<file path="src/rtl/direction_queue.sv">
// direction_queue: holds edge-filtered direction requests in a small FIFO and
// applies the head request to the player heading on game steps. A step applies
// the head only when the maze allows it. A head that keeps failing is dropped
// after TIMEOUT failed steps.
module direction_queue #(
    parameter int DEPTH   = 2,   // queue entries, 1..4
    parameter int TIMEOUT = 8    // failed steps a head survives, 1..255
) (
    input  logic       CLOCK_50,
    input  logic       reset,
    input  logic       up,
    input  logic       down,
    input  logic       left,
    input  logic       right,
    input  logic       step,
    input  logic       turn_ok,
    output logic [1:0] dir,
    output logic       moving,
    output logic [1:0] pending,
    output logic       pending_valid,
    output logic [2:0] count,
    output logic       dropped,
    output logic       expired
);

    localparam logic [2:0] DEPTH_C  = 3'(DEPTH);
    localparam logic [1:0] PTR_LAST = 2'(DEPTH - 1);
    localparam logic [7:0] AGE_LAST = 8'(TIMEOUT - 1);

    // Pointers wrap at DEPTH rather than at a power of two.
    function automatic logic [1:0] ptr_inc(input logic [1:0] p);
        return (p == PTR_LAST) ? 2'd0 : p + 2'd1;
    endfunction

    // Storage is sized for the largest legal DEPTH. Only the first DEPTH
    // entries are ever addressed.
    logic [1:0] mem_q [0:3];
    logic [1:0] rd_q, rd_d;
    logic [1:0] wr_q, wr_d;
    logic [2:0] count_q, count_d;
    logic [7:0] age_q, age_d;
    logic [1:0] dir_q, dir_d;
    logic       moving_q, moving_d;
    logic [1:0] pending_q, pending_d;
    logic       pv_q, pv_d;
    logic       dropped_q, dropped_d;
    logic       expired_q, expired_d;

    logic       req_vld;
    logic [1:0] req_dir;
    logic [1:0] tail_ptr;
    logic [1:0] head_d;
    logic       nonempty, full, dup, eval, take, tmo, pop, push;

    // Request encode, duplicate check, push/pop arbitration and next state
    always_comb begin
        req_vld = up | down | left | right;
        if (up)        req_dir = 2'b00;
        else if (down) req_dir = 2'b01;
        else if (left) req_dir = 2'b10;
        else           req_dir = 2'b11;

        tail_ptr = (wr_q == 2'd0) ? PTR_LAST : wr_q - 2'd1;
        nonempty = (count_q != 3'd0);
        full     = (count_q == DEPTH_C);

        // The duplicate check always uses the pre-pop tail. When the queue is
        // empty, it compares against the heading the player already has.
        if (nonempty) dup = (req_dir == mem_q[tail_ptr]);
        else          dup = moving_q && (req_dir == dir_q);

        // The step looks only at the head as it was before this edge.
        eval = step && nonempty;
        take = eval && turn_ok;
        tmo  = eval && !turn_ok && (age_q == AGE_LAST);
        pop  = take || tmo;

        // A pop in the same cycle frees the slot that a full queue needs.
        push      = req_vld && !dup && (!full || pop);
        dropped_d = req_vld && !dup && full && !pop;
        expired_d = tmo;

        rd_d = pop  ? ptr_inc(rd_q) : rd_q;
        wr_d = push ? ptr_inc(wr_q) : wr_q;

        count_d = count_q;
        if (push && !pop)      count_d = count_q + 3'd1;
        else if (pop && !push) count_d = count_q - 3'd1;

        age_d = age_q;
        if (pop)       age_d = 8'd0;
        else if (eval) age_d = age_q + 8'd1;

        dir_d    = take ? mem_q[rd_q] : dir_q;
        moving_d = moving_q | take;

        // Next head: a push lands at the head slot when the queue was empty.
        // With DEPTH=1 it also lands there when a full queue pops.
        head_d    = (push && (wr_q == rd_d)) ? req_dir : mem_q[rd_d];
        pv_d      = (count_d != 3'd0);
        pending_d = pv_d ? head_d : 2'b00;
    end

    // State and registered outputs; reset clears everything asynchronously
    always_ff @(posedge CLOCK_50 or posedge reset) begin
        if (reset) begin
            for (int i = 0; i < 4; i++) mem_q[i] <= 2'b00;
            rd_q      <= 2'd0;
            wr_q      <= 2'd0;
            count_q   <= 3'd0;
            age_q     <= 8'd0;
            dir_q     <= 2'b00;
            moving_q  <= 1'b0;
            pending_q <= 2'b00;
            pv_q      <= 1'b0;
            dropped_q <= 1'b0;
            expired_q <= 1'b0;
        end else begin
            if (push) mem_q[wr_q] <= req_dir;
            rd_q      <= rd_d;
            wr_q      <= wr_d;
            count_q   <= count_d;
            age_q     <= age_d;
            dir_q     <= dir_d;
            moving_q  <= moving_d;
            pending_q <= pending_d;
            pv_q      <= pv_d;
            dropped_q <= dropped_d;
            expired_q <= expired_d;
        end
    end

    assign dir           = dir_q;
    assign moving        = moving_q;
    assign pending       = pending_q;
    assign pending_valid = pv_q;
    assign count         = count_q;
    assign dropped       = dropped_q;
    assign expired       = expired_q;

endmodule

</file>
<file path="config.mk">
export PLATFORM = asap7
export DESIGN_NAME = direction_queue
export DESIGN_NICKNAME = d
export VERILOG_FILES = /design/src/rtl/direction_queue.sv
export SDC_FILE = /design/constraint.sdc
export NUM_CORES = 1
export LEC_CHECK = 0
export ABC_AREA = 1
export BUFFER_PORTS_ARGS = -buffer_cell BUFx2_ASAP7_75t_R
export CAP_MARGIN = 25
export CORE_AREA = 1 1 8.5 12.4
export CORNER = TC
export CTS_BUF_LIST = BUFx8_ASAP7_75t_R
export CTS_CLUSTER_DIAMETER = 15
export DETAILED_ROUTE_END_ITERATION = 7
export DIE_AREA = 0 0 9.5 13.4
export PLACE_DENSITY_LB_ADDON = 0.3
export SLEW_MARGIN = 20
export SYNTH_ARGS = -nofsm -noshare
export SYNTH_HDL_FRONTEND = slang
export SYNTH_SLANG_ARGS = --single-unit
</file>
<file path="constraint.sdc">
# times in ps, capacitances in fF
create_clock -name CLOCK_50 -period 410 [get_ports CLOCK_50]
set_clock_uncertainty 10 [all_clocks]
set_input_delay 82 -clock CLOCK_50 [delete_from_list [all_inputs] [get_ports CLOCK_50]]
set_output_delay 82 -clock CLOCK_50 [all_outputs]
set_load 2 [all_outputs]
</file>
# Word-level counts from Yosys, hierarchy flattened
# Cells that the tools add are included.
# classes
mux	26
reduce_logical	24
bitwise	8
n_lt_le_gt_ge	5
n_eq_ne	7
n_addsub	6
# ops
operator	n
$mux 2	15
$mux 8	2
$logic_and 1x1->1	13
$bmux 2 s2	3
$ge 3x3->1 const B	4
$not 2->3	4
$add 8x1->8 const B	1
$bwmux 8	1
$eq 8x3->1 const B	1
$eq 2x2->1	3
$mux 3	2
$reduce_bool 3->1	2
$logic_not 1->1	5
$add 2x1->2 const B	2
$demux 2 s2	1
$eq 2x1->1 const B	2
$or 1x1->1	4
$add 3x1->3 const B	1
$eq 3x2->1 const B	1
$lt 3x1->1 const B	1
$sub 3x1->3 const B	1
$logic_not 2->1	1
$logic_or 1x1->1	2
$mux 1	2
2 further kinds	2
# word_totals
regBits	31
input_bits	8
word_cells	90
output_inout_bits	11

# Longest topological paths before layout
# Gate-level depths: netlist of run 1.
# logic_depth
word_depth	17
mapped_depth	15
depth_no_buf	13

# Worst setup path after synthesis of run 1
# No wires, ideal clock.
# synth_path
path_type	reg-to-reg
startpoint	reg count_q[2], in the netlist count[2]
endpoint	reg pending_q[1], in the netlist pending[1]
synth_period_minus_slack_ps	370.9
path_stages_with_launch	15
slack_ps	39.1
path_buffers	1
setup_time_ps	24.2
required_ps	375.8
t_arrival_ps	336.7
path_cell_list	DFFASRHQNx1 -> NAND3x2 -> NAND2x2 -> INVx3 -> NAND2x2 -> OAI21x1 -> BUFx6f -> NOR2x2 -> OAI21x1 -> NAND2x1 -> NAND2x2 -> NOR2x2 -> NOR2x1 -> NOR2x1 -> AOI21x1
# synth_via
elab_chain_len	13
elab_cells_between_ends	31
classes_between	add/sub: 2; eq/ne: 2; mux: 9; bitwise: 1; reduce/logical: 17
# synth_lines
element	line	source
start, declared	40	logic [2:0] count_q, count_d;
start signal, assigned	122	count_q <= count_d;
parallel branches: the longest is 12 deep, another holds $reduce_bool 3->1	n/a	
$mux 2 *	101	pending_d = pv_d ? head_d : 2'b00;
net pending_d[1]	44	logic [1:0] pending_q, pending_d;
end signal, assigned	126	pending_q <= pending_d;
end, declared	44	
# Mark *: on every way through the listed nets, which the timed path passes. The select of a mux whose other input is x is not followed.
# A chain may end at the register's enable or synchronous reset.

# Worst setup path in the final report of run 1
# layout_path
startpoint	reg wr_q[0]
endpoint	reg mem_q[2] (netlist bit)
# layout_via
elab_chain_len	11
elab_cells_between_ends	19
classes_between	add/sub: 1; order compare: 2; eq/ne: 1; mux: 8; bitwise: 2; reduce/logical: 5
# layout_lines
element	line	source
start, declared	39	logic [1:0] wr_q, wr_d;
start signal, assigned	121	wr_q <= wr_d;
$sub 2x1->2 or $logic_not 2->1 (tied branches)	63	tail_ptr = (wr_q == 2'd0) ? PTR_LAST : wr_q - 2'd1;
$mux 2	63	
$not 2->3 (implied by the code)	69	if (nonempty) dup = (req_dir == mem_q[tail_ptr]);
$bmux 2 s2	69	
$mux 2 (implied by the code) (2 in a row)	69	
$eq 2x2->1	69	
$mux 1	69	
$logic_not 1->1	79	push = req_vld && !dup && (!full || pop);
$logic_and 1x1->1 (2 in a row)	79	
end signal, assigned by index	119	if (push) mem_q[wr_q] <= req_dir;
end, declared	37	logic [1:0] mem_q [0:3];
# Parallel ways exist; a longest one is shown, timed or not. The select of a mux whose other input is x is not followed.

==> run_results.csv, run 1 <==
group,metric,value,unit
timing,slew_viol_final,0,
drt,drt-total-wl,588,µm
timing,finalHoldViolations,0,
critical_path,worstRegToRegCells,12,
drt,vias,2165,
outcome,outcome,"complete, no violations",
drt,m4_length,39,µm
synthesis,yosysSeqAreaShare,36.2,%
final_layout,final_common_cell,"INVx1",
cts,cts_hold_buf,0,
grt,grt_start_max_net_pins,32,
timing,worst_pin_slew,99.5,ps
die,fp.dieH,13.4,µm
grt,grt_pass1_vias,2141,
synthesis,synth_cells,252,
final_layout,layout.nets,323,
placed_design,dpl.hpwl,481,µm
power_and_ir_drop,p_leak,26.3,nW
critical_path,critPathMaxFanout,6,
cts,cts-htree-levels,2,
timing,post-route-period-util,94.6,%
cts,cts_buffers,5,
synthesis,synth_flop_cell,"DFFASRHQNx1",
cts,cts_tree,"built",
final_layout,stdcell_count,398,
final_layout,drive_gt1_share,22.2,%
flow_run,drv_cap,0,
cts,clk_latency,48,ps
cts,cts-root-buf,"BUFx8",
timing,setup_viol,0,
critical_path,cp_data_arrival_time,420,ps
drt,ant_nets,0,
synthesis,synth_seq_cells,31,
cts,path_clk_slew,14,ps
power_and_ir_drop,power_density,14500,nW/µm²
die,initial_core_util,39.4,%
synthesis,ys_types,27,
grt,grt_overflow_total,0,
synthesis,synthAdderAreaFrac,0,%
critical_path,critPathRequiredTime,442,ps
drt,drt_iter0_drc,31,
placed_design,dpl.cell_count,390,
drt,drcViolationCount,0,
cts,cts_resized,0,
die,fp.coreArea,82.5,µm²
timing,rsz0062_at_grt,"false",
synthesis,syn_area,32.5,µm²
final_layout,multi_input_area,17.8,µm²
hold_path,hold_depth,1,
drt,viasPerCell,5.44,
critical_path,path_class,"register to register",
timing,max_slew_margin,68.9,%
die,num_rows,41,
cts,clkSinkCount,31,
placed_design,gp_congestion,0.555,
placed_design,portBuffers,18,
synthesis,synth_xor_area_share,3.99,%
timing,tns,0,ps
grt,grt_pass1_wl,977,µm
final_layout,final_cell_mix,"INVx1, DFFASRHQNx1, TIEHIx1",
final_layout,antenna_cells,0,
critical_path,cp-start-kind,"register",
synthesis,yosys.area_share.simple,31.7,%
drt,wl_m2,187,µm
critical_path,end_kind,"register",
drt,drtPass1Iterations,3,
die,ioPinCount,19,
synthesis,synth_comb_area_leader,"simple AND/OR/NAND/NOR gates",
timing,max_freq,2580,MHz
cts,clockBufferDepth,2,
drt,m3_length,339,µm
die,die_area,127,µm²
drt,maxUsedRoutingLayer,"M5",
synthesis,avgSynthCellArea,0.129,µm²
final_layout,seq_area,11.8,µm²
timing,period_needed,388,ps
synthesis,synth_compound_area_share,19.2,%
cts,cts_setup_buffers,0,
hold_path,worstHoldPathType,"register to register",
die,dieWidth,9.50,µm
synthesis,yosys_warnings,1,
final_layout,fillCellCount,475,
grt,grt_use_total,6.20,%
final_layout,syn2layout_area_growth,20.2,%
power_and_ir_drop,vdd_drop_max,2.97,mV
drt,post_drt_wl_per_cell,1.48,µm
synthesis,synthArstFlopShare,100,%
## power breakdown
group / total [mW] / switching, mW / internal [mW]
registers: 0.135 / 0.0218 / 0.113
logic: 0.356 / 0.217 / 0.139
clock network: 0.0748 / 0.0319 / 0.0428
## final cells by class
class                   count  area share (%)
clock buffers               5            2.24
clock inverters             3           0.373
inverters                  48            5.63
multi-input cells         166            45.6
flip-flops and latches     31            30.1
well taps                  82            6.12
tie cells                  31            3.47
repair buffers             32            6.49
## per-layer routing
metal	track usage, %	vias up
M5	2.19	0
M2	11.7	1184
M3	14.3	82
M1	-	880
M7	0	-
M6	0	0
M4	1.57	19
## worst paths after layout
| kind | start | to | slack [ps] |
|---|---|---|---|
| max | wr_q[0] | mem_q[2] | 22 |
| min | moving | moving | 46 |
| max reg2reg | wr_q[0] | mem_q[2] | 22 |
| min reg2reg | moving | moving | 46 |
| max in group asynchronous | reset | dropped | 302 |
| min in group asynchronous | reset | expired | 57 |
## sequential cells by signal, indices dropped and copies added (netlist names), 2 cells and up
register / count
pending: 2
wr_q: 2
mem_q: 8
rd_q: 2
count: 3
dir: 2
age_q: 8
## synthesized netlist by cell type, types with 6 or more instances
master       number  area share, %
NAND2x1          25            6.7
NOR3x1            7            3.5
AND2x2           10            2.7
XOR2x2            7            3.5
OAI21x1          15            5.4
AO21x1           25            6.7
AND3x1           10            2.7
AOI21x1          17            6.1
NAND3x1           6            3.0
NOR2x1           30            8.1
DFFASRHQNx1      31             36
INVx1            43            5.8
## metrics by stage
stage / power, mW / area (µm²) / hold slack (ps) / setup slack, ps / utilization, %
finish: 0.566 / 39.1 / 45.8 / 22.1 / 47.4
global route: 0.593 / 39.1 / 48.5 / 4.14 / 47.4
CTS: 0.571 / 39.1 / 45.8 / 24.4 / 47.4
detailed placement: 0.495 / 38.1 / 45.4 / 23.3 / 46.1
global placement: 0.494 / 38.1 / 46.0 / 26.0 / 46.1
floorplan: 0.447 / 33.8 / 43.9 / 39.1 / -
## cell families (layout without fill, tap and decap cells)
logic type / Yosys count / count (layout)
xor gates and xnor gates: 8 / 8
buffers and inverters: 54 / 88
AOI/OAI and AO/OA: 59 / 59
and+or+nand+nor: 99 / 99
other: 1 / 31
DFF: 31 / 31
## worst max-delay path, stage by stage, from the launching register on
cell,delay (ps)
DFFASRHQNx1,81
NOR2x1,34
INVx1,26
OAI21x1,21
NAND2x1,14
AO21x1,24
INVx1,12
AOI21x1,35
AND2x2,39
NAND2x1,17
NOR2x1,29
NOR2x1,15
AO21x1,24
(Power assumes the default switching activity.)
==> run 2, diff against run 1 <==
--- a/config.mk
+++ b/config.mk
@@ -10,7 +10,7 @@
 export CAP_MARGIN = 25
 export CORE_AREA = 1 1 8.5 12.4
 export CORNER = TC
-export CTS_BUF_LIST = BUFx8_ASAP7_75t_R
+export CTS_BUF_LIST = BUFx4_ASAP7_75t_R BUFx8_ASAP7_75t_R
 export CTS_CLUSTER_DIAMETER = 15
 export DETAILED_ROUTE_END_ITERATION = 7
 export DIE_AREA = 0 0 9.5 13.4
--- a/constraint.sdc
+++ b/constraint.sdc
@@ -3,4 +3,4 @@
 set_clock_uncertainty 10 [all_clocks]
 set_input_delay 82 -clock CLOCK_50 [delete_from_list [all_inputs] [get_ports CLOCK_50]]
 set_output_delay 82 -clock CLOCK_50 [all_outputs]
-set_load 2 [all_outputs]
+set_load 0.5 [all_outputs]
==> run_results.csv, run 2 (same netlist as run 1, synthesis figures left out) <==
group,metric,value,unit
cts,cts_setup_buffers,0,
critical_path,cp-start-kind,"register",
cts,clockBufferDepth,2,
placed_design,gp_congestion,0.555,
die,dieWidth,9.50,µm
timing,finalHoldViolations,0,
final_layout,drive_gt1_share,22.8,%
drt,drtPass1Iterations,3,
timing,period_needed,387,ps
cts,cts_resized,0,
timing,max_slew_margin,69.3,%
critical_path,rrSetupSlack,23,ps
die,ioPinCount,19,
critical_path,crit_chain,"NOR2x1 -> INVx1 -> OAI21x1 -> NAND2x1 -> AO21x1 -> INVx1 -> AOI21x1 -> AND2x2 -> NAND2x1 -> NOR2x1 -> NOR2x1 -> AO21x1",
critical_path,cp_data_arrival_time,429,ps
timing,max_freq,2580,MHz
drt,ant_nets,0,
drt,drcViolationCount,0,
placed_design,portBuffers,18,
critical_path,critPathRequiredTime,451,ps
grt,grt_pass1_wl,975,µm
critical_path,crit_buf_inv,2,
grt,grt_overflow_total,0,
drt,drt-total-wl,585,µm
power_and_ir_drop,power.total,0.546,mW
critical_path,worst_path_max_delay_cell,"DFFASRHQNx1",
cts,cts_buffers,5,
critical_path,critPathMaxFanout,6,
grt,grt_use_total,6.17,%
die,num_rows,41,
final_layout,final_common_cell,"INVx1",
critical_path,r2r-end,"mem_q[2]",
die,fp.coreArea,82.5,µm²
cts,cts_hold_buf,0,
cts,clkSinkCount,31,
hold_path,worstHoldPathType,"register to register",
power_and_ir_drop,power_density,14100,nW/µm²
timing,slew_viol_final,0,
critical_path,critical_path.top_delay_family,"simple AND/OR/NAND/NOR gates",
die,initial_core_util,39.4,%
drt,viasPerCell,5.43,
timing,post-route-period-util,94.4,%
placed_design,dpl.hpwl,481,µm
final_layout,antenna_cells,0,
flow_run,drv_cap,0,
critical_path,critical_path.startpoint,"wr_q[0]",
timing,worst_pin_slew,98.4,ps
cts,cts-htree-levels,2,
cts,cts-root-buf,"BUFx4",
outcome,outcome,"complete, no violations",
critical_path,critical-path-max-stage-delay,83,ps
critical_path,path_depth,12,
final_layout,final_cell_mix,"INVx1, DFFASRHQNx1, TIEHIx1",
die,fp.dieH,13.4,µm
timing,tns,0,ps
critical_path,path_class,"register to register",
final_layout,layout.nets,323,
grt,grt_pass1_vias,2152,
timing,rsz0062_at_grt,"false",
final_layout,syn2layout_area_growth,19.5,%
cts,path_clk_slew,19,ps
critical_path,crit_path_frequent_cell,"NOR2x1",
critical_path,end_kind,"register",
critical_path,r2r_start,"wr_q[0]",
hold_path,worstHoldEndpoint,"moving",
critical_path,worstRegToRegCells,12,
timing,setup_viol,0,
grt,grt_start_max_net_pins,32,
power_and_ir_drop,p_leak,25.9,nW
die,die_area,127,µm²
hold_path,hold_depth,1,
drt,drt_iter0_drc,34,
cts,clk_latency,55,ps
drt,vias,2162,
cts,cts_tree,"built",
power_and_ir_drop,vdd_drop_max,3.07,mV
drt,post_drt_wl_per_cell,1.47,µm
hold_path,hp-start,"moving",
==> run 2: power by group <==
part	internal, mW	switching [mW]
combinational	0.139	0.211
clock	0.0311	0.0302
sequential	0.113	0.0218
total	0.283	0.263
==> run 2: worst register-to-register path: cells and delay by family, from the launching register on <==
family,cells,stage delay (ps)
compound gates,4,103
buf+inv,2,38
flops,1,83
simple gates,6,150
==> run 2: layout make-up <==
type | instances | area, µm²
multi-input combinational | 166 | 17.8
clock buffer | 7 | 0.714
sequential | 31 | 11.8
timing repair buffer | 32 | 2.54
inverter | 48 | 2.20
tap | 82 | 2.39
fill | 475 | 43.7
tie | 31 | 1.36
clock inverter | 1 | 0.0583
==> run 2: how the worst max path moves through the flow <==
stage / endpoint / slack [ps]
3_3_place_gp: pending[0] / 26
3_5_place_dp: mem_q[2] / 23
6_report: mem_q[2] / 23
5_1_grt: mem_q[7] / 3
2_1_floorplan: pending[1] / 39
4_1_cts: mem_q[2] / 24
==> run 2: per-stage QoR <==
| step | hold WS [ps] | util (%) | cells | cell area (µm²) | setup slack (ps) |
|---|---|---|---|---|---|
| 3_3_place_gp | 46.0 | 46.1 | 390 | 38.1 | 26.0 |
| 5_1_grt | 48.4 | 47.1 | 398 | 38.8 | 3.49 |
| 3_5_place_dp | 45.4 | 46.1 | 390 | 38.1 | 23.3 |
| 6_report | 45.6 | 47.1 | 398 | 38.8 | 22.8 |
| 4_1_cts | 45.6 | 47.1 | 398 | 38.8 | 24.2 |
| 2_1_floorplan | 43.9 | - | 282 | 33.8 | 39.1 |
==> run 2: per-layer routing <==
layer / part of all wire [%] / global-route usage (%) / wire [µm]
M3: 58 / 14.5 / 342
M7: 0 / 0 / 0
M2: 32 / 11.5 / 186
M4: 6.3 / 1.70 / 37
M5: 3.1 / 1.83 / 18
M6: 0 / 0 / 0
==> run 3, diff against run 2 <==
--- a/config.mk
+++ b/config.mk
@@ -5,16 +5,17 @@
 export SDC_FILE = /design/constraint.sdc
 export NUM_CORES = 1
 export LEC_CHECK = 0
-export ABC_AREA = 1
+export ABC_AREA = 0
 export BUFFER_PORTS_ARGS = -buffer_cell BUFx2_ASAP7_75t_R
 export CAP_MARGIN = 25
-export CORE_AREA = 1 1 8.5 12.4
+export CORE_AREA = 1 1 8.1 11.7
 export CORNER = TC
 export CTS_BUF_LIST = BUFx4_ASAP7_75t_R BUFx8_ASAP7_75t_R
 export CTS_CLUSTER_DIAMETER = 15
 export DETAILED_ROUTE_END_ITERATION = 7
-export DIE_AREA = 0 0 9.5 13.4
+export DIE_AREA = 0 0 9.1 12.7
 export PLACE_DENSITY_LB_ADDON = 0.3
+export RECOVER_POWER = 25
 export SLEW_MARGIN = 20
 export SYNTH_ARGS = -nofsm -noshare
 export SYNTH_HDL_FRONTEND = slang
==> run_results.csv, run 3 <==
group,metric,value,unit
outcome,outcome,"complete, no violations",
timing,max_freq,2640,MHz
cts,cts-root-buf,"BUFx4",
synthesis,ys_types,35,
placed_design,dpl.hpwl,420,µm
critical_path,rrSetupSlack,31,ps
synthesis,yosys.area.top_type_share,40.9,%
synthesis,synth_area_leaders,"DFFASRHQNx1, XNOR2x2, AND2x2",
placed_design,post-place-ws,26.9,ps
cts,clockBufferDepth,2,
cts,clk_latency,55,ps
synthesis,synthArstFlopShare,100,%
grt,grt_use_total,6.23,%
timing,finalHoldViolations,0,
final_layout,multi_input_area,14.7,µm²
timing,holdWs,44.2,ps
cts,cts-htree-levels,2,
critical_path,r2r_start,"count[0]",
final_layout,seq_area,11.8,µm²
timing,slew_viol_final,0,
drt,ant_nets,0,
drt,drtPass1Iterations,2,
timing,period_needed,379,ps
critical_path,critPathRequiredTime,438,ps
drt,drt_iter0_drc,73,
critical_path,r2r-end,"pending[0]",
grt,grt_pass1_wl,893,µm
timing,max_slew_margin,57.2,%
placed_design,place_area,33.6,µm²
final_layout,antenna_cells,0,
final_layout,drive_gt1_share,35.4,%
placed_design,portBuffers,18,
grt,grt_overflow_total,0,
drt,drt-total-wl,542,µm
die,fp.coreArea,74.5,µm²
timing,post-route-period-util,92.5,%
placed_design,gp_congestion,0.529,
die,die_area,116,µm²
flow_run,drv_cap,0,
drt,maxUsedRoutingLayer,"M5",
power_and_ir_drop,p_leak,23.2,nW
die,fp.dieH,12.7,µm
final_layout,postLayoutCellArea,34.4,µm²
synthesis,synth_cells,203,
drt,post_drt_wl_per_cell,1.60,µm
grt,grt_pass1_vias,1863,
final_layout,utilization,46.1,%
critical_path,path_class,"register to register",
timing,rsz0062_at_grt,"false",
timing,setup_viol,0,
timing,worst_pin_slew,137,ps
synthesis,synth_common_cells,"DFFASRHQNx1, INVx1, AND2x2, AND3x1",
synthesis,syn_area,28.7,µm²
power_and_ir_drop,power_density,13700,nW/µm²
die,num_rows,39,
cts,clkSinkCount,31,
critical_path,cp_data_arrival_time,407,ps
drt,m4_length,29,µm
die,ioPinCount,19,
hold_path,worstHoldPathType,"input pin to register",
synthesis,avgSynthCellArea,0.142,µm²
drt,drcViolationCount,0,
critical_path,cp-start-kind,"register",
cts,cts_tree,"built",
hold_path,worstHoldEndpoint,"age_q[0]",
final_layout,syn2layout_area_growth,19.6,%
synthesis,yosys_warnings,1,
cts,cts_buffers,5,
critical_path,critPathMaxFanout,8,
synthesis,yosysSeqAreaShare,40.9,%
cts,path_clk_slew,21,ps
timing,tns,0,ps
final_layout,fillCellCount,398,
cts,cts_resized,0,
hold_path,hp-start,"turn_ok",
cts,cts_setup_buffers,0,
die,dieWidth,9.10,µm
critical_path,worstRegToRegCells,8,
drt,wl_m2,182,µm
drt,vias,1987,
die,initial_core_util,38.6,%
drt,viasPerCell,5.88,
critical_path,end_kind,"register",
power_and_ir_drop,vdd_drop_max,2.97,mV
synthesis,synth_top_area_cell,"DFFASRHQNx1",
final_layout,final_cell_mix,"DFFASRHQNx1, TIEHIx1, INVx1",
drt,m3_length,308,µm
cts,cts_hold_buf,0,
final_layout,layout.nets,268,
grt,grt_start_max_net_pins,32,
synthesis,synth_seq_cells,31,
synthesis,yosysMostFrequentCell,"DFFASRHQNx1",
synthesis,synth_flop_cell,"DFFASRHQNx1",
timing,setup_ws,30.8,ps
hold_path,hold_depth,3,
[run 3: area by class of cell]
class	instances	share of cell area, %
multi-input cells	133	42.7
flip-flops and latches	31	34.2
clock buffers	6	1.99
inverters	29	3.82
well taps	78	6.62
tie cells	31	3.95
clock inverters	1	0.170
repair buffers	29	6.58
[run 3: cells by family after synthesis]
| kind of cell | Yosys count | share of synthesized area, % |
|---|---|---|
| other cells | 1 | 0.152 |
| xor+xnor | 12 | 6.70 |
| flops | 31 | 40.9 |
| buf+inv | 38 | 7.91 |
| compound gates | 50 | 21.3 |
| simple gates | 71 | 23.1 |
[run 3: metrics by stage]
stage | std cells | total power [mW]
after floorplan | 233 | 0.381
after global placement | 331 | 0.412
after detailed placement | 331 | 0.412
after CTS | 338 | 0.473
after global routing | 338 | 0.489
final | 338 | 0.470
[run 3: worst max-delay path by stage]
stage	slack, ps	to	from	depth (start not counted)
6_report	31	pending[0]	count[0]	8
5_1_grt	22	pending[0]	count[0]	8
4_1_cts	31	pending[0]	count[0]	8
3_5_place_dp	27	pending[0]	step	9
3_3_place_gp	27	pending[0]	step	9
2_1_floorplan	30	pending[1]	count[0]	10
[run 3: report_power, final]
group / internal (mW) / leakage (nW) / switching, mW
combinational: 0.140 / 17.2 / 0.135
sequential: 0.114 / 5.18 / 0.0203
clock: 0.0307 / 0.887 / 0.0300
total: 0.285 / 23.2 / 0.186
[run 3: routing by layer]
layer	track usage (%)	up-vias
M7	0	-
M6	0	0
M5	2.65	0
M4	1.92	21
M3	13.6	64
M2	12.0	1120
M1	-	782
[run 3: critical path, cell delays in order, from the launching register on]
cell	delay (ps)
DFFASRHQNx1	76
AND3x1	33
OR5x1	68
OAI21x1	23
BUFx3	29
AND4x2	36
OR3x1	29
AND3x1	29
OA211x2	27
